--- config.mk ---
export PLATFORM = asap7
export DESIGN_NAME = regfile_wb_arbiter
export DESIGN_NICKNAME = d
export VERILOG_FILES = /design/src/rtl/rf_wb_pkg.sv /design/src/rtl/rf_wb_buffer.sv /design/src/rtl/regfile_wb_arbiter.sv
export SDC_FILE = /design/constraint.sdc
export NUM_CORES = 1
export LEC_CHECK = 0
export ABC_AREA = 1
export BUFFER_PORTS_ARGS = -buffer_cell BUFx2_ASAP7_75t_R
export CAP_MARGIN = 20
export CORE_MARGIN = 2
export CORE_UTILIZATION = 45
export CORNER = TC
export DETAILED_ROUTE_END_ITERATION = 7
export PLACE_DENSITY_LB_ADDON = 0.12
export SETUP_SLACK_MARGIN = 15.0
export SYNTH_ARGS = -nofsm -noshare
export SYNTH_HDL_FRONTEND = slang
export SYNTH_SLANG_ARGS = --single-unit
export TNS_END_PERCENT = 1
--- constraint.sdc ---
# times in ps, capacitances in fF
create_clock -name clk -period 305 [get_ports clk]
set_clock_uncertainty 5 [all_clocks]
set_input_delay 61 -clock clk [delete_from_list [all_inputs] [get_ports clk]]
set_output_delay 61 -clock clk [all_outputs]
set_load 1 [all_outputs]
--- src/rtl/rf_wb_pkg.sv ---
`default_nettype none
// ============================================================================
// Module      : rf_wb_pkg
// Description : Shared defaults and requester encoding for the register-file
//               writeback arbiter.
// Revision    : 1.0 - initial release
// ============================================================================
package rf_wb_pkg;

    localparam int c_DATA_W = 32;
    localparam int c_ADDR_W = 5;

    // Requester identity; also the encoding of the round-robin history flag.
    typedef enum logic {
        REQ_ALU = 1'b0,
        REQ_MEM = 1'b1
    } req_e;

endpackage
`default_nettype wire

--- src/rtl/rf_wb_buffer.sv ---
`default_nettype none
// ============================================================================
// Module      : rf_wb_buffer
// Description : One-entry hold buffer for a writeback requester. Accepts a
//               new request while empty, or while its current entry is being
//               drained by the arbiter in the same cycle.
// Revision    : 1.0 - initial release
// ============================================================================
module rf_wb_buffer
    import rf_wb_pkg::*;
#(
    parameter int DATA_W = c_DATA_W,
    parameter int ADDR_W = c_ADDR_W
) (
    input  logic              clk,
    input  logic              rst_n,
    input  logic              i_valid,
    input  logic [ADDR_W-1:0] i_addr,
    input  logic [DATA_W-1:0] i_data,
    input  logic              i_grant,
    output logic              o_ready,
    output logic              o_valid,
    output logic [ADDR_W-1:0] o_addr,
    output logic [DATA_W-1:0] o_data
);

    logic              r_valid;
    logic [ADDR_W-1:0] r_addr;
    logic [DATA_W-1:0] r_data;
    logic              w_accept;

    // Room is available when empty or when the held entry leaves this cycle.
    assign o_ready  = !r_valid || i_grant;
    assign w_accept = i_valid && o_ready;

    // Load on accept; otherwise empty out once the arbiter takes the entry.
    always_ff @(posedge clk or negedge rst_n) begin
        if (!rst_n) begin
            r_valid <= 1'b0;
            r_addr  <= '0;
            r_data  <= '0;
        end else if (w_accept) begin
            r_valid <= 1'b1;
            r_addr  <= i_addr;
            r_data  <= i_data;
        end else if (i_grant) begin
            r_valid <= 1'b0;
        end
    end

    assign o_valid = r_valid;
    assign o_addr  = r_addr;
    assign o_data  = r_data;

endmodule
`default_nettype wire

--- src/rtl/regfile_wb_arbiter.sv ---
`default_nettype none
// ============================================================================
// Module      : regfile_wb_arbiter
// Description : Merges ALU and memory-load writeback requests onto a single
//               registered register-file write port. Each requester has a
//               one-entry hold buffer; ties are broken round-robin with the
//               ALU winning the first tie after reset. Writes to register 0
//               are drained silently.
//               Optional macro RF_SCOREBOARD_EN enables the busy_mask
//               pending-write scoreboard; otherwise busy_mask is all zeros.
// Revision    : 1.0 - initial release
// ============================================================================
module regfile_wb_arbiter
    import rf_wb_pkg::*;
#(
    parameter int DATA_W = c_DATA_W,
    parameter int ADDR_W = c_ADDR_W
) (
    input  logic                 clk,
    input  logic                 rst_n,
    input  logic                 alu_valid,
    input  logic [ADDR_W-1:0]    alu_addr,
    input  logic [DATA_W-1:0]    alu_data,
    output logic                 alu_ready,
    input  logic                 mem_valid,
    input  logic [ADDR_W-1:0]    mem_addr,
    input  logic [DATA_W-1:0]    mem_data,
    output logic                 mem_ready,
    output logic                 rf_we,
    output logic [ADDR_W-1:0]    rf_waddr,
    output logic [DATA_W-1:0]    rf_wdata,
    output logic [2**ADDR_W-1:0] busy_mask
);

    logic              w_aluValid;
    logic [ADDR_W-1:0] w_aluAddr;
    logic [DATA_W-1:0] w_aluData;
    logic              w_memValid;
    logic [ADDR_W-1:0] w_memAddr;
    logic [DATA_W-1:0] w_memData;

    logic              w_grantAlu;
    logic              w_grantMem;
    logic              w_anyGrant;
    logic [ADDR_W-1:0] w_selAddr;
    logic [DATA_W-1:0] w_selData;
    logic              w_doWrite;

    req_e              r_lastGrant;
    logic              r_rfWe;
    logic [ADDR_W-1:0] r_rfWaddr;
    logic [DATA_W-1:0] r_rfWdata;

    rf_wb_buffer #(
        .DATA_W (DATA_W),
        .ADDR_W (ADDR_W)
    ) u_aluBuf (
        .clk     (clk),
        .rst_n   (rst_n),
        .i_valid (alu_valid),
        .i_addr  (alu_addr),
        .i_data  (alu_data),
        .i_grant (w_grantAlu),
        .o_ready (alu_ready),
        .o_valid (w_aluValid),
        .o_addr  (w_aluAddr),
        .o_data  (w_aluData)
    );

    rf_wb_buffer #(
        .DATA_W (DATA_W),
        .ADDR_W (ADDR_W)
    ) u_memBuf (
        .clk     (clk),
        .rst_n   (rst_n),
        .i_valid (mem_valid),
        .i_addr  (mem_addr),
        .i_data  (mem_data),
        .i_grant (w_grantMem),
        .o_ready (mem_ready),
        .o_valid (w_memValid),
        .o_addr  (w_memAddr),
        .o_data  (w_memData)
    );

    // A lone full buffer wins outright; on a tie the side not granted last wins.
    assign w_grantAlu = w_aluValid && (!w_memValid || (r_lastGrant == REQ_MEM));
    assign w_grantMem = w_memValid && (!w_aluValid || (r_lastGrant == REQ_ALU));
    assign w_anyGrant = w_grantAlu || w_grantMem;
    assign w_selAddr  = w_grantAlu ? w_aluAddr : w_memAddr;
    assign w_selData  = w_grantAlu ? w_aluData : w_memData;
    // Register 0 is hard-wired: its writes are consumed but never issued.
    assign w_doWrite  = w_anyGrant && (w_selAddr != '0);

    // Output write stage and round-robin history; address/data hold when idle.
    always_ff @(posedge clk or negedge rst_n) begin
        if (!rst_n) begin
            r_lastGrant <= REQ_MEM;
            r_rfWe      <= 1'b0;
            r_rfWaddr   <= '0;
            r_rfWdata   <= '0;
        end else begin
            r_rfWe <= w_doWrite;
            if (w_anyGrant) begin
                r_lastGrant <= w_grantAlu ? REQ_ALU : REQ_MEM;
            end
            if (w_doWrite) begin
                r_rfWaddr <= w_selAddr;
                r_rfWdata <= w_selData;
            end
        end
    end

    assign rf_we    = r_rfWe;
    assign rf_waddr = r_rfWaddr;
    assign rf_wdata = r_rfWdata;

`ifdef RF_SCOREBOARD_EN
    // A register is busy while either buffer or the live write stage targets it.
    for (genvar i = 0; i < 2**ADDR_W; i++) begin : g_busy
        if (i == 0) begin : g_reg0
            assign busy_mask[i] = 1'b0;
        end else begin : g_regN
            assign busy_mask[i] = (w_aluValid && (w_aluAddr == ADDR_W'(i))) ||
                                  (w_memValid && (w_memAddr == ADDR_W'(i))) ||
                                  (r_rfWe     && (r_rfWaddr == ADDR_W'(i)));
        end
    end
`else
    assign busy_mask = '0;
`endif

endmodule
`default_nettype wire
--- asap7_excerpts/config.mk ---
# Excerpt of asap7/config.mk
# The design's config.mk overrides what is set with ?=.
export DONT_USE_CELLS          = *x1p*_ASAP7* *xp*_ASAP7*
export DONT_USE_CELLS          += SDF* ICG*
export PLACE_DENSITY ?= 0.60
export MIN_ROUTING_LAYER       ?= M2
export MIN_CLK_ROUTING_LAYER   ?= M4
export MAX_ROUTING_LAYER       ?= M7
--- asap7_excerpts/tech.lef ---
# Excerpt of asap7/lef/asap7_tech_1x_201209.lef
LAYER M2
  TYPE ROUTING ;
  DIRECTION HORIZONTAL ;
  WIDTH 0.018 ;
  PITCH 0.045 0.036 ;
END M2
LAYER M3
  TYPE ROUTING ;
  DIRECTION VERTICAL ;
  PITCH 0.036 ;
  WIDTH 0.018 ;
END M3
LAYER M4
  TYPE ROUTING ;
  DIRECTION HORIZONTAL ;
  PITCH 0.048 ;
  WIDTH 0.024 ;
END M4
LAYER M5
  TYPE ROUTING ;
  DIRECTION VERTICAL ;
  PITCH 0.048 ;
  WIDTH 0.024 ;
END M5
LAYER M6
  TYPE ROUTING ;
  DIRECTION HORIZONTAL ;
  PITCH 0.064 ;
  WIDTH 0.032 ;
END M6
LAYER M7
  TYPE ROUTING ;
  DIRECTION VERTICAL ;
  PITCH 0.064 ;
  WIDTH 0.032 ;
  TYPE ROUTING ;
  DIRECTION VERTICAL ;
END M7
# Excerpt of asap7/lef/asap7sc7p5t_28_R_1x_220121a.lef
SITE asap7sc7p5t
  CLASS CORE ;
  SIZE 0.054 BY 0.270 ;
END asap7sc7p5t
--- asap7_excerpts/setRC.tcl ---
# Excerpt of asap7/setRC.tcl
# Resistance in kohm and capacitance in fF, per um of wire. Final timing uses extracted values instead.
set_layer_rc -layer M2 -resistance 4.62311E-02 -capacitance 1.84542E-01
set_layer_rc -layer M3 -resistance 3.63251E-02 -capacitance 1.53955E-01
set_layer_rc -layer M4 -resistance 2.03083E-02 -capacitance 1.89434E-01
set_layer_rc -layer M5 -resistance 1.93005E-02 -capacitance 1.71593E-01
set_layer_rc -layer M6 -resistance 1.18619E-02 -capacitance 1.76146E-01
set_layer_rc -layer M7 -resistance 1.25311E-02 -capacitance 1.47030E-01
set_wire_rc -signal -resistance 3.23151E-02 -capacitance 1.73323E-01
set_wire_rc -clock -resistance 5.13971E-02 -capacitance 1.44549E-01
--- asap7_excerpts/cells.lib ---
/* An excerpt, not the whole library; the values are those that the flow read. Cells: for some kinds
   of gate, the type with the most total area after synthesis of the first run. Some cells of the
   worst setup path after layout of the first run are included. Some of that path's arcs have their
   delay table, with only the index points near the path's slews and loads. Where several tables fit
   an arc's edges, the slowest sets its delay; tables that set no delay on this path are left out.
   The other tables are samples, cut to their first index points. All files have the units and
   conditions of the first. Everything else is left out. */
/* asap7/lib/NLDM/asap7sc7p5t_AO_RVT_TT_nldm_211120.lib.gz */
library (asap7sc7p5t_AO_RVT_TT_nldm_211120) {
  delay_model : table_lookup;
  capacitive_load_unit (1,ff);
  leakage_power_unit : "1pW";
  time_unit : "1ps";
  voltage_unit : "1V";
  nom_temperature : 25;
  nom_voltage : 0.7;
  operating_conditions (PVT_0P7V_25C) {
    process : 1;
    temperature : 25;
    voltage : 0.7;
  }
  lu_table_template (delay_template_7x7_x1) {
    variable_1 : input_net_transition;
    variable_2 : total_output_net_capacitance;
  }
  cell (AO21x1_ASAP7_75t_R) {
    area : 0.08748;
    leakage_power () {
      value : 121.333;
    }
    pin (Y) {
      direction : output;
      function : "(A1 * A2) + (B)";
    }
    pin (A1) {
      direction : input;
      capacitance : 0.556025;
    }
    pin (A2) {
      direction : input;
      capacitance : 0.57002;
    }
    pin (B) {
      direction : input;
      capacitance : 0.570737;
    }
  }
  cell (AOI21x1_ASAP7_75t_R) {
    area : 0.11664;
    pin (Y) {
      direction : output;
      function : "(!A1 * !B) + (!A2 * !B)";
      timing () {
        related_pin : "B";
        timing_sense : negative_unate;
        timing_type : combinational;
        when : "(A1 * !A2)";
        cell_rise (delay_template_7x7_x1) {
          index_1 ("5, 10");
          index_2 ("1.44, 2.88, 5.76, 11.52");
          values ( \
            "13.1697, 18.8431, 30.0584, 52.3643", \
            "14.7002, 20.4118, 31.6265, 53.9589" \
          );
        }
      }
    }
    pin (A1) {
      direction : input;
      capacitance : 1.11252;
    }
    pin (A2) {
      direction : input;
      capacitance : 0.963289;
    }
    pin (B) {
      direction : input;
      capacitance : 1.13437;
    }
  }
}
/* asap7/lib/NLDM/asap7sc7p5t_INVBUF_RVT_TT_nldm_220122.lib.gz */
library (asap7sc7p5t_INVBUF_RVT_TT_nldm_211120) {
  lu_table_template (delay_template_7x7_x1) {
    variable_1 : input_net_transition;
    variable_2 : total_output_net_capacitance;
  }
  cell (BUFx3_ASAP7_75t_R) {
    area : 0.08748;
    pin (Y) {
      direction : output;
      function : "A";
      timing () {
        related_pin : "A";
        timing_sense : positive_unate;
        timing_type : combinational;
        cell_fall (delay_template_7x7_x1) {
          index_1 ("20, 40, 80, 160");
          index_2 ("1.44, 2.88, 5.76");
          values ( \
            "22.0225, 24.2364, 27.9728", \
            "28.2286, 30.5576, 34.4179", \
            "36.802, 39.3076, 43.3931", \
            "48.5232, 51.374, 55.7983" \
          );
        }
      }
    }
    pin (A) {
      direction : input;
      capacitance : 0.62959;
    }
  }
}
/* asap7/lib/NLDM/asap7sc7p5t_OA_RVT_TT_nldm_211120.lib.gz */
library (asap7sc7p5t_OA_RVT_TT_nldm_211120) {
  lu_table_template (delay_template_7x7_x1) {
    variable_1 : input_net_transition;
    variable_2 : total_output_net_capacitance;
  }
  cell (OAI21x1_ASAP7_75t_R) {
    area : 0.11664;
    pin (Y) {
      direction : output;
      function : "(!A1 * !A2) + (!B)";
      timing () {
        related_pin : "A2";
        timing_sense : negative_unate;
        timing_type : combinational;
        cell_rise (delay_template_7x7_x1) {
          index_1 ("10, 20");
          index_2 ("1.44, 2.88, 5.76");
          values ( \
            "14.5349, 20.1832, 31.3675", \
            "17.2087, 22.8561, 34.0502" \
          );
        }
      }
    }
    pin (A1) {
      direction : input;
      capacitance : 1.1124;
    }
    pin (A2) {
      direction : input;
      capacitance : 0.952497;
    }
    pin (B) {
      direction : input;
      capacitance : 1.25069;
    }
  }
}
/* asap7/lib/NLDM/asap7sc7p5t_SEQ_RVT_TT_nldm_220123.lib */
library (asap7sc7p5t_SEQ_RVT_TT_nldm_220123) {
  lu_table_template (delay_template_7x7) {
    variable_1 : input_net_transition;
    variable_2 : total_output_net_capacitance;
  }
  power_lut_template (passive_power_template_7x1) {
    variable_1 : input_transition_time;
  }
  cell (DFFASRHQNx1_ASAP7_75t_R) {
    area : 0.37908;
    leakage_power () {
      value : 288.555;
    }
    pin (QN) {
      direction : output;
      function : "IQN";
      timing () {
        related_pin : "CLK";
        timing_sense : non_unate;
        timing_type : rising_edge;
        cell_fall (delay_template_7x7) {
          index_1 ("10, 20, 40");
          index_2 ("2.88, 5.76");
          values ( \
            "68.9454, 82.3745", \
            "72.3062, 85.7377", \
            "77.9739, 91.4094" \
          );
        }
      }
    }
    pin (CLK) {
      direction : input;
      capacitance : 0.462899;
      internal_power () {
        when : "(!D * !RESETN * !SETN * !QN)";
        rise_power (passive_power_template_7x1) {
          index_1 ("5, 10, 20");
          values ( \
            "0.267014, 0.264108, 0.259228" \
          );
        }
      }
    }
    pin (D) {
      direction : input;
      capacitance : 0.561679;
    }
    pin (RESETN) {
      direction : input;
      capacitance : 0.73979;
    }
    pin (SETN) {
      direction : input;
      capacitance : 1.07945;
    }
    ff (IQN,IQNN) {
      clear : "!SETN";
      clocked_on : "CLK";
      next_state : "!D";
      preset : "!RESETN";
    }
  }
}
/* asap7/lib/NLDM/asap7sc7p5t_SIMPLE_RVT_TT_nldm_211120.lib.gz */
library (asap7sc7p5t_SIMPLE_RVT_TT_nldm_211120) {
  lu_table_template (delay_template_7x7_x1) {
    variable_1 : input_net_transition;
    variable_2 : total_output_net_capacitance;
  }
  power_lut_template (power_template_7x7_x1) {
    variable_1 : input_transition_time;
    variable_2 : total_output_net_capacitance;
  }
  cell (NAND2x1_ASAP7_75t_R) {
    area : 0.08748;
    pin (Y) {
      direction : output;
      function : "(!A) + (!B)";
      timing () {
        related_pin : "A";
        timing_sense : negative_unate;
        timing_type : combinational;
        cell_rise (delay_template_7x7_x1) {
          index_1 ("5, 10, 20");
          index_2 ("1.44, 2.88, 5.76");
          values ( \
            "13.3413, 19.1228, 30.5845", \
            "15.154, 20.9162, 32.3863", \
            "18.7545, 24.5881, 36.0576" \
          );
        }
      }
    }
    pin (A) {
      direction : input;
      capacitance : 0.990183;
    }
    pin (B) {
      direction : input;
      capacitance : 0.990331;
    }
  }
  cell (NAND2x2_ASAP7_75t_R) {
    area : 0.1458;
    leakage_power () {
      value : 182.471;
    }
    pin (Y) {
      direction : output;
      function : "(!A) + (!B)";
      timing () {
        related_pin : "A";
        timing_sense : negative_unate;
        timing_type : combinational;
        cell_rise (delay_template_7x7_x1) {
          index_1 ("20, 40, 80");
          index_2 ("1.44, 2.88");
          values ( \
            "15.6461, 18.69", \
            "21.1904, 25.2834", \
            "28.903, 34.6813" \
          );
        }
      }
      internal_power () {
        related_pin : "B";
        rise_power (power_template_7x7_x1) {
          index_1 ("5, 10");
          index_2 ("1.44, 2.88, 5.76");
          values ( \
            "0.393335, 0.408426, 0.424287", \
            "0.377682, 0.391672, 0.403589" \
          );
        }
      }
    }
    pin (A) {
      direction : input;
      capacitance : 1.92205;
    }
    pin (B) {
      direction : input;
      capacitance : 2.03952;
    }
  }
  cell (NOR2x1_ASAP7_75t_R) {
    area : 0.08748;
    leakage_power () {
      value : 82.0628;
    }
    pin (Y) {
      direction : output;
      function : "(!A * !B)";
    }
    pin (A) {
      direction : input;
      capacitance : 1.00136;
    }
    pin (B) {
      direction : input;
      capacitance : 1.01718;
    }
  }
}
Word-level counts from Yosys, hierarchy flattened
Index checks and enable logic that the tools add are counted.

Word-level logic and storage cells: 33. Register bits after elaboration: 115.

Reduce and logical (&&, ||, !) cells: 15. Muxes and demuxes: 7. Bitwise operators: 1.

Operators with widths (count): $mux W32 (1); $logic_and A1 B1 Y1 (5); $logic_or A1 B1 Y1 (5); $mux W1 (5); $mux W5 (1); $reduce_bool A5 Y1 (1); $reduce_bool A2 Y1 (2); $logic_not A1 Y1 (2); $not A1 Y1 (1).

Depth between registers and ports, before layout
Gate-level depths: netlist of the first run.

Depth after elaboration: 6. Gate-level depth with buffers: 11.

By module
Synthesis of the first run repeated with hierarchy kept, for this count alone.

Cell total of the unflattened synthesis: 763. Area, all modules: 97.948 µm².

By module, submodules not included: rf_wb_buffer (times used 2, cells an instance 206, area each 28.664 µm²); regfile_wb_arbiter (times used 1, cells an instance 351, area each 40.620 µm²).

Worst setup path before layout of the first run
Ideal clock, no wire load.

Path kind: reg2reg. Start point: register u_memBuf.r_valid, in the netlist u_memBuf.o_valid. End point: register r_rfWaddr[2], in the netlist rf_waddr[2]. Arrival: 289.7 ps. Setup time: 20.8 ps. Path slack: -10.5 ps. Cell stages (with the launch flop): 12. Cells stage by stage: DFFASRHQNx1 -> INVx3 -> AOI21x1 -> BUFx6f -> NAND2x1 -> NAND2x1 -> NAND3x1 -> OAI21x1 -> BUFx6f -> BUFx4f -> NAND2x1 -> NAND2x2.

Word-level cells in the longest chain between the ends: 6. Elaborated cells on any way between the ends: 8. Classes of those cells: mux: 1; reduce/logical: 7.

RTL lines: start, declared (line rf_wb_buffer.sv:27) `logic r_valid;`; start signal, assigned (line rf_wb_buffer.sv:39) `r_valid <= 1'b0;`; start signal, assigned (line rf_wb_buffer.sv:43) `r_valid <= 1'b1;`; start signal, assigned (line rf_wb_buffer.sv:47) `r_valid <= 1'b0;`; $logic_not A1 Y1 (line regfile_wb_arbiter.sv:87) `assign w_grantAlu = w_aluValid && (!w_memValid || (r_lastGrant == REQ_MEM));`; $logic_or A1 B1 Y1 (line regfile_wb_arbiter.sv:87); $logic_and A1 B1 Y1 (line regfile_wb_arbiter.sv:87); $mux W5 (line regfile_wb_arbiter.sv:90) `assign w_selAddr = w_grantAlu ? w_aluAddr : w_memAddr;`; $reduce_bool A5 Y1 (line regfile_wb_arbiter.sv:93) `assign w_doWrite = w_anyGrant && (w_selAddr != '0);`; $logic_and A1 B1 Y1 (line regfile_wb_arbiter.sv:93); end signal, assigned (line regfile_wb_arbiter.sv:108) `r_rfWaddr <= w_selAddr;`; end, declared (line regfile_wb_arbiter.sv:51) `logic [ADDR_W-1:0] r_rfWaddr;`.

Parallel ways exist; a longest one is shown, timed or not. A chain may end at the register's enable or synchronous reset.

Final worst setup path of the first run
Start point: register u_aluBuf.r_valid, in the netlist u_aluBuf.o_valid. End point: register r_rfWdata[27], in the netlist rf_wdata[27].

Word-level cells in the longest chain between the ends: 5. Elaborated cells on any way between the ends: 9. Classes of those cells: mux: 2; reduce/logical: 7.

RTL lines: start, declared (line rf_wb_buffer.sv:27); start signal, assigned (line rf_wb_buffer.sv:39); start signal, assigned (line rf_wb_buffer.sv:43); start signal, assigned (line rf_wb_buffer.sv:47); parallel branches: the longest is 5 deep, another holds $mux W5; end signal, assigned (line regfile_wb_arbiter.sv:109) `r_rfWdata <= w_selData;`; end, declared (line regfile_wb_arbiter.sv:52) `logic [DATA_W-1:0] r_rfWdata;`.

Several ways; the timed one is not identified.

The excerpt's cells in the synthesized netlist of the first run
Instances and area: DFFASRHQNx1 (count 115, area of all instances 43.594 µm²); NAND2x2 (count 61, area of all instances 8.894 µm²); AO21x1 (count 81, area of all instances 7.086 µm²); NAND2x1 (count 79, area of all instances 6.911 µm²); NOR2x1 (count 58, area of all instances 5.074 µm²); AOI21x1 (count 17, area of all instances 1.983 µm²); OAI21x1 (count 4, area of all instances 0.467 µm²); types not in the excerpt (13) (count 194, area of all instances 14.245 µm²); total (count 609, area of all instances 88.253 µm²).

Slew, load and delay along the final worst setup path of the first run
Loads are pin plus wire capacitance. Wire resistance can move a delay away from a plain table lookup.

Path kind: reg2reg. Clock arrival at the launching flip-flop: 82.2 ps.

Arcs: DFFASRHQNx1 (arc CLK -> QN, transitions rise -> fall, input wire delay 0.0 ps, input slew 13.9 ps, fanout 4, load capacitance 3.78 fF, arc delay 74.4 ps, arrival at the output 156.5 ps); BUFx3 (arc A -> Y, transitions fall -> fall, input wire delay 0.1 ps, input slew 45.1 ps, fanout 1, load capacitance 1.34 fF, arc delay 29.1 ps, arrival at the output 185.8 ps); AOI21x1 (arc B -> Y, transitions fall -> rise, input wire delay 0.2 ps, input slew 9.2 ps, fanout 3, load capacitance 3.33 fF, arc delay 21.8 ps, arrival at the output 207.8 ps); BUFx6f (arc A -> Y, transitions rise -> rise, input wire delay 0.2 ps, input slew 36.0 ps, fanout 8, load capacitance 10.51 fF, arc delay 29.4 ps, arrival at the output 237.4 ps); NAND2x1 (arc B -> Y, transitions rise -> fall, input wire delay 0.7 ps, input slew 21.1 ps, fanout 1, load capacitance 1.00 fF, arc delay 11.5 ps, arrival at the output 249.6 ps); NAND2x1 (arc A -> Y, transitions fall -> rise, input wire delay 0.1 ps, input slew 14.0 ps, fanout 2, load capacitance 2.09 fF, arc delay 19.2 ps, arrival at the output 268.9 ps); NAND3x1 (arc B -> Y, transitions rise -> fall, input wire delay 0.1 ps, input slew 25.6 ps, fanout 1, load capacitance 1.11 fF, arc delay 13.8 ps, arrival at the output 282.8 ps); OAI21x1 (arc A2 -> Y, transitions fall -> rise, input wire delay 0.1 ps, input slew 14.9 ps, fanout 4, load capacitance 5.21 fF, arc delay 30.4 ps, arrival at the output 313.3 ps); BUFx4f (arc A -> Y, transitions rise -> rise, input wire delay 0.3 ps, input slew 53.2 ps, fanout 8, load capacitance 9.90 fF, arc delay 36.0 ps, arrival at the output 349.6 ps); NAND2x1 (arc B -> Y, transitions rise -> fall, input wire delay 1.4 ps, input slew 28.4 ps, fanout 1, load capacitance 1.95 fF, arc delay 16.5 ps, arrival at the output 367.5 ps); NAND2x2 (arc A -> Y, transitions fall -> rise, input wire delay 0.2 ps, input slew 20.1 ps, fanout 1, load capacitance 0.63 fF, arc delay 13.9 ps, arrival at the output 381.6 ps).

Arrival: 381.6 ps. Data required time: 361.4 ps. Path slack: -20.2 ps.

==> results of run 1 <==
[per-stage QoR]
step                      utilization [%]  setup slack [ps]  power [uW]  TNS, ps  hold slack [ps]
after global routing                 60.3             -29.6        2530    -1013             2.76
after global placement               54.1             -5.96        1820     -111             64.8
final                                60.3             -20.2        2430     -620             6.59
after detailed placement             54.1             -16.5        1840     -326             64.9
after floorplan                         -             -8.10        1640     -225             29.3
after CTS                            59.9             -17.8        2430     -505             4.71
[report_power, final]
group | total, uW | switching (uW) | internal (uW)
clock network | 533 | 183 | 349
registers | 751 | 90.5 | 661
logic | 1150 | 632 | 516
total | 2430 | 905 | 1530
[what timing repair did]
action,CTS,global route
gates resized for setup,14,10
hold buffers,56,0
pin swaps,9,3
gates cloned,3,1
setup buffers,8,1
endpoints found under the setup margin,50,52
hold endpoints to repair,78,0
[worst max-delay path: cells and delay by family (launching register included)]
family | cells | cell delay, ps
AOI/OAI and AO/OA | 2 | 52
buffers and inverters | 3 | 95
and+or+nand+nor | 5 | 75
DFF | 1 | 74
[layer usage]
| layer | part of all wire [%] | wire [um] | global-route usage, % |
|---|---|---|---|
| M2 | 39 | 753 | 16.0 |
| M5 | 5.2 | 99 | 2.68 |
| M3 | 47 | 894 | 14.0 |
| M7 | 0 | 0 | 0 |
| M6 | 0 | 0 | 0 |
| M4 | 8.5 | 162 | 2.90 |
[flip-flops by register name, indices dropped and copies added, names as in the netlist]
name,cells
u_memBuf.o_data,32
r_lastGrant,1
u_aluBuf.o_data,32
rf_we,1
rf_waddr,5
u_aluBuf.o_valid,1
rf_wdata,32
u_memBuf.o_addr,5
u_memBuf.o_valid,1
u_aluBuf.o_addr,5
[Yosys cell counts]
cell and n:
BUFx4f 3, NAND3x1 1, TIEHIx1 1, NOR2x1 58
BUFx12f 3, INVx1 68, AND3x1 23, AO21x1 81
AOI21x1 17, NAND2x1 79, OAI21x1 4, NOR3x1 1
NAND2x2 61, OA21x2 16, BUFx6f 3, AND2x2 17
TIELOx1 1, BUFx2 56, INVx3 1, DFFASRHQNx1 115
[layout by cell type, fill, tap and decap left out, types with 12 or more instances in the layout]
cell	count
AO21x1	81
AND2x2	17
TIEHIx1	115
DFFASRHQNx1	115
INVx1	66
OA21x2	16
NAND2x2	62
BUFx10	21
TIELOx1	32
AOI21x1	17
BUFx2	173
NAND2x1	78
BUFx6f	12
NOR2x1	56
BUFx3	26
AND3x1	23
[layout make-up]
type	count	share of cell area (%)
flip-flops and latches	115	37.7
multi-input cells	358	31.2
repair buffers	216	15.6
tie cells	147	5.56
clock buffers	27	4.46
inverters	69	2.66
well taps	102	2.57
clock inverters	5	0.328
[worst max-delay path by stage]
| stage | to | slack (ps) | start |
|---|---|---|---|
| after global placement | rf_wdata[24] | -6 | u_memBuf.o_valid |
| after floorplan | rf_wdata[21] | -8 | u_memBuf.o_valid |
| final | rf_wdata[27] | -20 | u_aluBuf.o_valid |
| after global routing | rf_wdata[25] | -30 | u_aluBuf.o_valid |
| after detailed placement | rf_wdata[20] | -16 | u_memBuf.o_valid |
| after CTS | rf_wdata[26] | -18 | u_aluBuf.o_valid |
[logic make-up (layout without fill, tap and decap cells)]
group           after synthesis  in the layout  synth area share, %
other cells                   2            147               0.0991
buf+inv                     134            317                 9.86
simple gates                240            240                 28.0
compound gates              118            118                 12.7
flops                       115            115                 49.4
==> results.yml, run 1 <==
grt:
  grt_use_total_pct: 7.24
  grt_remaining_overflow: 0
  grt_max_degree: 53
  grt_pass1_vias: 5818
  grt_pass1_wl_um: 3020
power_and_ir_drop:
  p_leak_uw: 0.0778
  powerDensity_nw_per_um2: 21000
  ir_worst_vdd_v: 0.00561
worst_setup_path:
  critPathRequiredTime_ps: 361
  crit_top_cell: "NAND2x1"
  rr_endpoint: "rf_wdata[27]"
  cp.arrival_ps: 382
  cp-end-kind: "flip-flop"
  worstSetupStartpointType: "flip-flop"
  crit_type: "flip-flop to flip-flop"
  reg2regPathDepth: 10
  crit_fanout: 8
  crit_chain: "BUFx3, AOI21x1, BUFx6f, NAND2x1, NAND2x1, NAND3x1, OAI21x1, BUFx4f, NAND2x1, NAND2x2"
  slowest_stage: "DFFASRHQNx1"
  rr_startpoint: "u_aluBuf.o_valid"
  slowest_delay_ps: 74
  worst-r2r-setup-slack_ps: -20
clock_network:
  cts_tree: "done"
  clockRootBuffer: "BUFx4"
  clock_latency_ps: 83
  htree_levels: 4
  clockBufferDepth: 2
  cts.clk_slew.worst_paths_ps: 15
  cts.sinks: 115
  cts_inserted_buffers: 17
synth:
  ys_ff_latch: 115
  syn_area_per_cell_um2: 0.145
  synth.distinct_cells: 20
  seq_area_frac_synth_pct: 49.4
  netlist_area_um2: 88.3
  yosysWarnings: 1
  yosys.area.top_type: "DFFASRHQNx1"
  synth_area_leaders: "DFFASRHQNx1 49%, NAND2x2 10%, AO21x1 8.0%, NAND2x1 7.8%, NOR2x1 5.7%"
  syn_inst: 609
  yosysTopAreaCellShare_pct: 49.4
placed_design:
  dp_hpwl_um: 1380
  io_buffers: 117
  dpl.cell_count: 938
  placed_area_um2: 104
  gp_congestion: 0.550
layout:
  areaGrowthSynthToFinish_pct: 31.0
  fill_cells: 1041
  fin_cells: 1039
  seq_area_um2: 43.6
  fin_nets: 1002
  layout-drive-gt1-share_pct: 37.1
  final_cell_area_um2: 116
  diodes: 0
  multiInputGateArea_um2: 36.0
routing:
  drt_wl_total_um: 1910
  wire_per_inst_um: 1.84
  drtAntennaViolNets: 0
  drt_iter0_drc: 110
  route.detailed.drc: 0
  routed-via-count: 6013
  via_per_inst: 5.79
  dr.pass1.iters: 3
floorplanning:
  start_util_pct: 46.0
  die_x_um: 18.0
  chipHeight_um: 18.0
  core_area_um2: 192
  io_pins: 150
  rows: 51
  die_area_um2: 324
timing:
  fmaxAchievable_mhz: 3080
  setup_violations: 39
  rsz0062_at_grt: "true"
  tightest_slew_ps: 93.3
  slew_viol_final: 0
  worst_slack_ps: -20.2
  final-hold-violation-count: 0
  relSlewSlack_pct: 70.8
  fin_crit_sh_pct: 107
  final.min_clock_period_ps: 325
status:
  violations: "negative setup slack"
  outcome: "finished with violations"
worst_hold_path:
  hold_end: "u_memBuf.o_addr[1]"
  holdCritStartpoint: "mem_addr[1]"
  min_path_type: "input port to flip-flop"
  min_path_cells: 3
run:
  maxCapViolCount: 0
(Power assumes the default switching activity.)
==> run 2, diff against run 1 <==
--- a/config.mk
+++ b/config.mk
@@ -16,5 +16,7 @@
 export SETUP_SLACK_MARGIN = 15.0
 export SYNTH_ARGS = -nofsm -noshare
 export SYNTH_HDL_FRONTEND = slang
+export SYNTH_HIERARCHICAL = 1
+export SYNTH_MINIMUM_KEEP_SIZE = 0
 export SYNTH_SLANG_ARGS = --single-unit
 export TNS_END_PERCENT = 1
==> results.yml, run 2 <==
timing:
  fin_setup_tns_ps: -88.6
  final.min_clock_period_ps: 337
  relSlewSlack_pct: 61.5
  tightest_slew_ps: 123
  slew_viol_final: 0
  whs_ps: 8.15
  fin_crit_sh_pct: 111
  setup_violations: 23
  fmaxAchievable_mhz: 2970
  rsz0062_at_grt: "true"
  worst_slack_ps: -32.1
  final-hold-violation-count: 0
layout:
  final_common_cell: "INVx1"
  diodes: 0
  fin_nets: 1172
  layout-drive-gt1-share_pct: 26.5
  most-common-layout-cells: "197 x INVx1, 196 x BUFx2, 158 x OAI21x1"
  areaGrowthSynthToFinish_pct: 27.6
clock_network:
  cts.clk_slew.worst_paths_ps: 14
  clock_latency_ps: 82
  clockBufferDepth: 2
  clockRootBuffer: "BUFx4"
  cts_tree: "done"
  cts_inserted_buffers: 17
  cts.sinks: 115
  htree_levels: 4
synth:
  synth_area_leaders: "DFFASRHQNx1 45%, OAI21x1 19%, NAND2x1 9.8%, INVx1 9.1%, AO21x1 3.8%"
  syn_inst: 763
  synth_commonest_cells: "203 x INVx1, 158 x OAI21x1, 115 x DFFASRHQNx1"
  ys_ff_latch: 115
  seq_area_frac_synth_pct: 44.5
  synth-main-ff-cell: "DFFASRHQNx1"
  yosysWarnings: 34
  synth.distinct_cells: 20
  synthArstFlopShare_pct: 100
  synthMostInstantiatedCell: "INVx1"
  yosys.area.top_type: "DFFASRHQNx1"
  yosysTopAreaCellShare_pct: 44.5
  netlist_area_um2: 97.9
  syn_area_per_cell_um2: 0.128
grt:
  m4_usage_pct: 2.16
  grt_pass1_wl_um: 3390
  grt_pass1_vias: 6520
  grt_use_m3_pct: 14.2
  m2_usage_pct: 18.3
  busiest_layer: "M2"
  grt_use_total_pct: 7.60
  grt_remaining_overflow: 0
  grt_max_degree: 40
placed_design:
  dp_hpwl_um: 1620
  io_buffers: 117
  gp_congestion: 0.550
floorplanning:
  die_x_um: 18.8
  core_area_um2: 214
  io_pins: 150
  rows: 54
  die_area_um2: 352
  chipHeight_um: 18.8
  start_util_pct: 45.7
power_and_ir_drop:
  p_leak_uw: 0.0818
  powerDensity_nw_per_um2: 23000
  ir_worst_vdd_v: 0.00766
worst_setup_path:
  cp-end-kind: "output pin"
  cp.arrival_ps: 271
  critPathRequiredTime_ps: 239
  rr_startpoint: "u_memBuf/o_valid"
  crit_start: "u_memBuf/o_valid"
  slowest_stage: "DFFASRHQNx1"
  slowest_delay_ps: 66
  crit_chain: "INVx3, BUFx6f, AND2x4, AO21x2, NOR2x2, INVx2, BUFx3"
  crit_fanout: 2
  worstSetupStartpointType: "flip-flop"
  crit_type: "flip-flop to output pin"
routing:
  drt_iter0_drc: 109
  wire_per_inst_um: 1.78
  drtAntennaViolNets: 0
  dr.pass1.iters: 4
  route.detailed.drc: 0
  drt_wl_total_um: 2160
  routed-via-count: 7002
  via_per_inst: 5.76
status:
  violations: "negative setup slack"
  outcome: "finished with violations"
worst_hold_path:
  holdCritStartpoint: "alu_addr[0]"
  min_path_type: "input port to flip-flop"
run:
  maxCapViolCount: 0
## run 2: cell types whose count changed after synthesis, sizes merged
cell	before	now
OAI21	4	158
INV	69	205
NOR2	58	8
AO21	81	43
NAND2	140	112
AND2	17	1
AOI21	17	1
OA21	16	0
BUF	65	76
AND3	23	32
NAND3	1	7
TIEHI	1	3
## run 2: through the flow
stage / power [uW] / worst slack [ps] / cells / instance area [um^2] / util, %
global placement: 2290 / -5.42 / 1094 / 112 / 52.5
floorplan: 2100 / -13.4 / 906 / 105 / -
CTS: 2870 / -35.7 / 1215 / 125 / 58.1
detailed placement: 2300 / -7.80 / 1094 / 112 / 52.5
global route: 2990 / -44.0 / 1215 / 125 / 58.4
finish: 2870 / -32.1 / 1215 / 125 / 58.4
## run 2: path summary, 6_finish.rpt
path / to / slack (ps) / depth (start not counted)
worst max-delay path: mem_ready / -32 / 7
worst min-delay path: u_aluBuf/o_addr[0] / 8 / 4
worst max register to register: rf_wdata[29] / -4 / 11
worst min register to register: u_memBuf/o_data[27] / 60 / 3
max in group asynchronous: u_memBuf/o_data[21] / 190 / 5
min in group asynchronous: r_lastGrant / 17 / 4
## run 2: critical path, delay by kind of cell (launching register included)
| family | cells | cell delay, ps |
|---|---|---|
| DFF | 1 | 66 |
| buffers and inverters | 4 | 59 |
| and+or+nand+nor | 2 | 33 |
| AOI/OAI and AO/OA | 1 | 29 |
## run 2: logic make-up (layout without fill, tap and decap cells)
kind of cell    count (synthesis)  count (layout)  synth area share, %
flops                         115             115                 44.5
buf+inv                       281             482                 17.4
simple gates                  161             161                 15.1
other cells                     4             147                0.179
compound gates                202             202                 22.8
## run 2: layout make-up
| class | count | area, um^2 |
|---|---|---|
| Clock buffer | 26 | 4.80 |
| Clock inverter | 6 | 0.481 |
| Fill cell | 1277 | 89.2 |
| Inverter | 205 | 9.17 |
| Multi-Input combinational cell | 363 | 37.3 |
| Sequential cell | 115 | 43.6 |
| Tap cell | 108 | 3.15 |
| Tie cell | 147 | 6.43 |
| Timing Repair Buffer | 245 | 20.0 |
## run 2: repair_timing
action,in CTS,in global routing
setup buffers,9,0
gates resized for setup,11,8
hold endpoints to repair,91,0
endpoints found under the setup margin,77,40
hold buffers,80,0
pin swaps,6,4
## run 2: layer usage
| layer | wire length [um] | vias to the layer above |
|---|---|---|
| M1 | - | 2772 |
| M2 | 901 | 3814 |
| M3 | 978 | 327 |
| M4 | 177 | 89 |
| M5 | 107 | 0 |
| M6 | 0 | 0 |
| M7 | 0 | - |
## run 2: report_power, final
group | switching (uW) | internal, uW
logic | 921 | 612
registers | 62.3 | 761
clock network | 188 | 324
==> run 3, diff against run 2 <==
==> constraint.sdc (replaced) <==
# times in ps, capacitances in fF
create_clock -name clk -period 350 [get_ports clk]
set_clock_uncertainty 5 [all_clocks]
set_input_delay 70 -clock clk [delete_from_list [all_inputs] [get_ports clk]]
set_output_delay 70 -clock clk [all_outputs]
set_load 1 [all_outputs]
==> results.yml, run 3 (same netlist as run 2, synthesis figures left out) <==
layout:
  final_cell_area_um2: 123
  diodes: 0
  final_common_cell: "INVx1"
  fin_nets: 1153
  layout-drive-gt1-share_pct: 25.0
  most-common-layout-cells: "198 x INVx1, 189 x BUFx2, 158 x OAI21x1"
  areaGrowthSynthToFinish_pct: 25.7
grt:
  grt_max_degree: 42
  grt_use_total_pct: 7.53
  grt_remaining_overflow: 0
  grt_pass1_vias: 6230
  grt_pass1_wl_um: 3340
power_and_ir_drop:
  power_uw: 2480
  ir_worst_vdd_v: 0.00638
  powerDensity_nw_per_um2: 20100
  p_leak_uw: 0.0794
clock_network:
  cts.clk_slew.worst_paths_ps: 14
  clockRootBuffer: "BUFx4"
  cts.sinks: 115
  cts_inserted_buffers: 17
  htree_levels: 4
  clockBufferDepth: 2
  clock_latency_ps: 83
  cts_tree: "done"
floorplanning:
  start_util_pct: 45.7
  io_pins: 150
  chipHeight_um: 18.8
  core_area_um2: 214
  die_area_um2: 352
  rows: 54
  die_x_um: 18.8
timing:
  slew_viol_final: 0
  rsz0062_at_grt: "true"
  final.min_clock_period_ps: 344
  fin_setup_tns_ps: 0
  tightest_slew_ps: 158
  fin_crit_sh_pct: 98.2
  setup_violations: 0
  fmaxAchievable_mhz: 2910
  relSlewSlack_pct: 50.5
  final-hold-violation-count: 0
status:
  outcome: "completed"
routing:
  wire_per_inst_um: 1.81
  drt_wl_total_um: 2170
  route.m4.wl_um: 192
  via_per_inst: 5.80
  drtAntennaViolNets: 0
  m3_length_um: 978
  route.detailed.drc: 0
  dr.pass1.iters: 4
  routed-via-count: 6940
  m2_length_um: 896
  drt_iter0_drc: 162
worst_setup_path:
  crit_type: "flip-flop to output pin"
  worst-r2r-setup-slack_ps: 15
  critPathRequiredTime_ps: 275
  crit_fanout: 5
  cp-end-kind: "output pin"
  cp.arrival_ps: 269
  worstSetupStartpointType: "flip-flop"
placed_design:
  gp_congestion: 0.552
  dp_hpwl_um: 1630
  io_buffers: 117
  placed_area_um2: 111
worst_hold_path:
  min_path_type: "input port to flip-flop"
run:
  maxCapViolCount: 0
-- run 3: cell count changes in the layout (fill, tap and decap cells not counted), moves of 2 or more --
cell and change:
INVx4 -3, BUFx2 -7, BUFx6f -12, BUFx3 -2, BUFx10 +7
-- run 3: final cells by class --
| cell class | instances | area (um^2) |
|---|---|---|
| Clock inverter | 4 | 0.321 |
| Tap cell | 108 | 3.15 |
| Timing Repair Buffer | 226 | 17.9 |
| Multi-Input combinational cell | 363 | 37.3 |
| Tie cell | 147 | 6.43 |
| Sequential cell | 115 | 43.6 |
| Inverter | 205 | 9.10 |
| Fill cell | 1278 | 91.0 |
| Clock buffer | 28 | 5.37 |
-- run 3: layer usage --
layer | vias up | GRT usage, % | part of all wire [%]
M1 | 2734 | - | -
M2 | 3737 | 18.2 | 41
M3 | 371 | 13.8 | 45
M4 | 98 | 2.55 | 8.8
M5 | 0 | 2.59 | 4.7
M6 | 0 | 0 | 0
M7 | - | 0 | 0
-- run 3: critical path, cell delays in order (launching register included) --
cell	delay, ps
DFFASRHQNx1	65
INVx3	18
AND2x4	24
AO21x1	27
NOR2x1	21
INVx1	11
BUFx3	19
-- run 3: timing repair --
action                                  4_1_cts  5_1_grt
hold buffers                                 52       21
gates resized for setup                       3       12
pin swaps                                     3        2
endpoints found under the setup margin        2       36
setup buffers                                 9        1
endpoints found under the hold margin        52       24
-- run 3: worst paths after layout --
| kind | start | to | cells after the start |
|---|---|---|---|
| worst min register to register | u_memBuf/o_data[15] | u_memBuf/o_data[15] | 3 |
| min in group asynchronous | rst_n | u_aluBuf/o_data[2] | 2 |
| worst max-delay path | u_memBuf/o_valid | mem_ready | 6 |
| worst min-delay path | mem_data[3] | u_memBuf/o_data[3] | 3 |
| worst max register to register | r_lastGrant | rf_wdata[14] | 10 |
| max in group asynchronous | rst_n | u_memBuf/o_data[10] | 3 |
-- run 3: metrics by stage --
stage / hold slack, ps / instances / utilization (%) / setup slack (ps)
after CTS: 0.000590 / 1174 / 56.5 / 4.25
after detailed placement: 60.4 / 1081 / 51.6 / 27.1
after global routing: 0.768 / 1196 / 57.5 / -3.02
after global placement: 60.0 / 1081 / 51.6 / 32.7
final: 3.46 / 1196 / 57.5 / 6.26
after floorplan: 38.3 / 906 / - / 16.9
-- run 3: power breakdown --
group	switching [uW]	internal, uW	total [uW]
combinational	794	487	1280
clock	163	316	479
sequential	53.8	663	717
total	1010	1470	2480
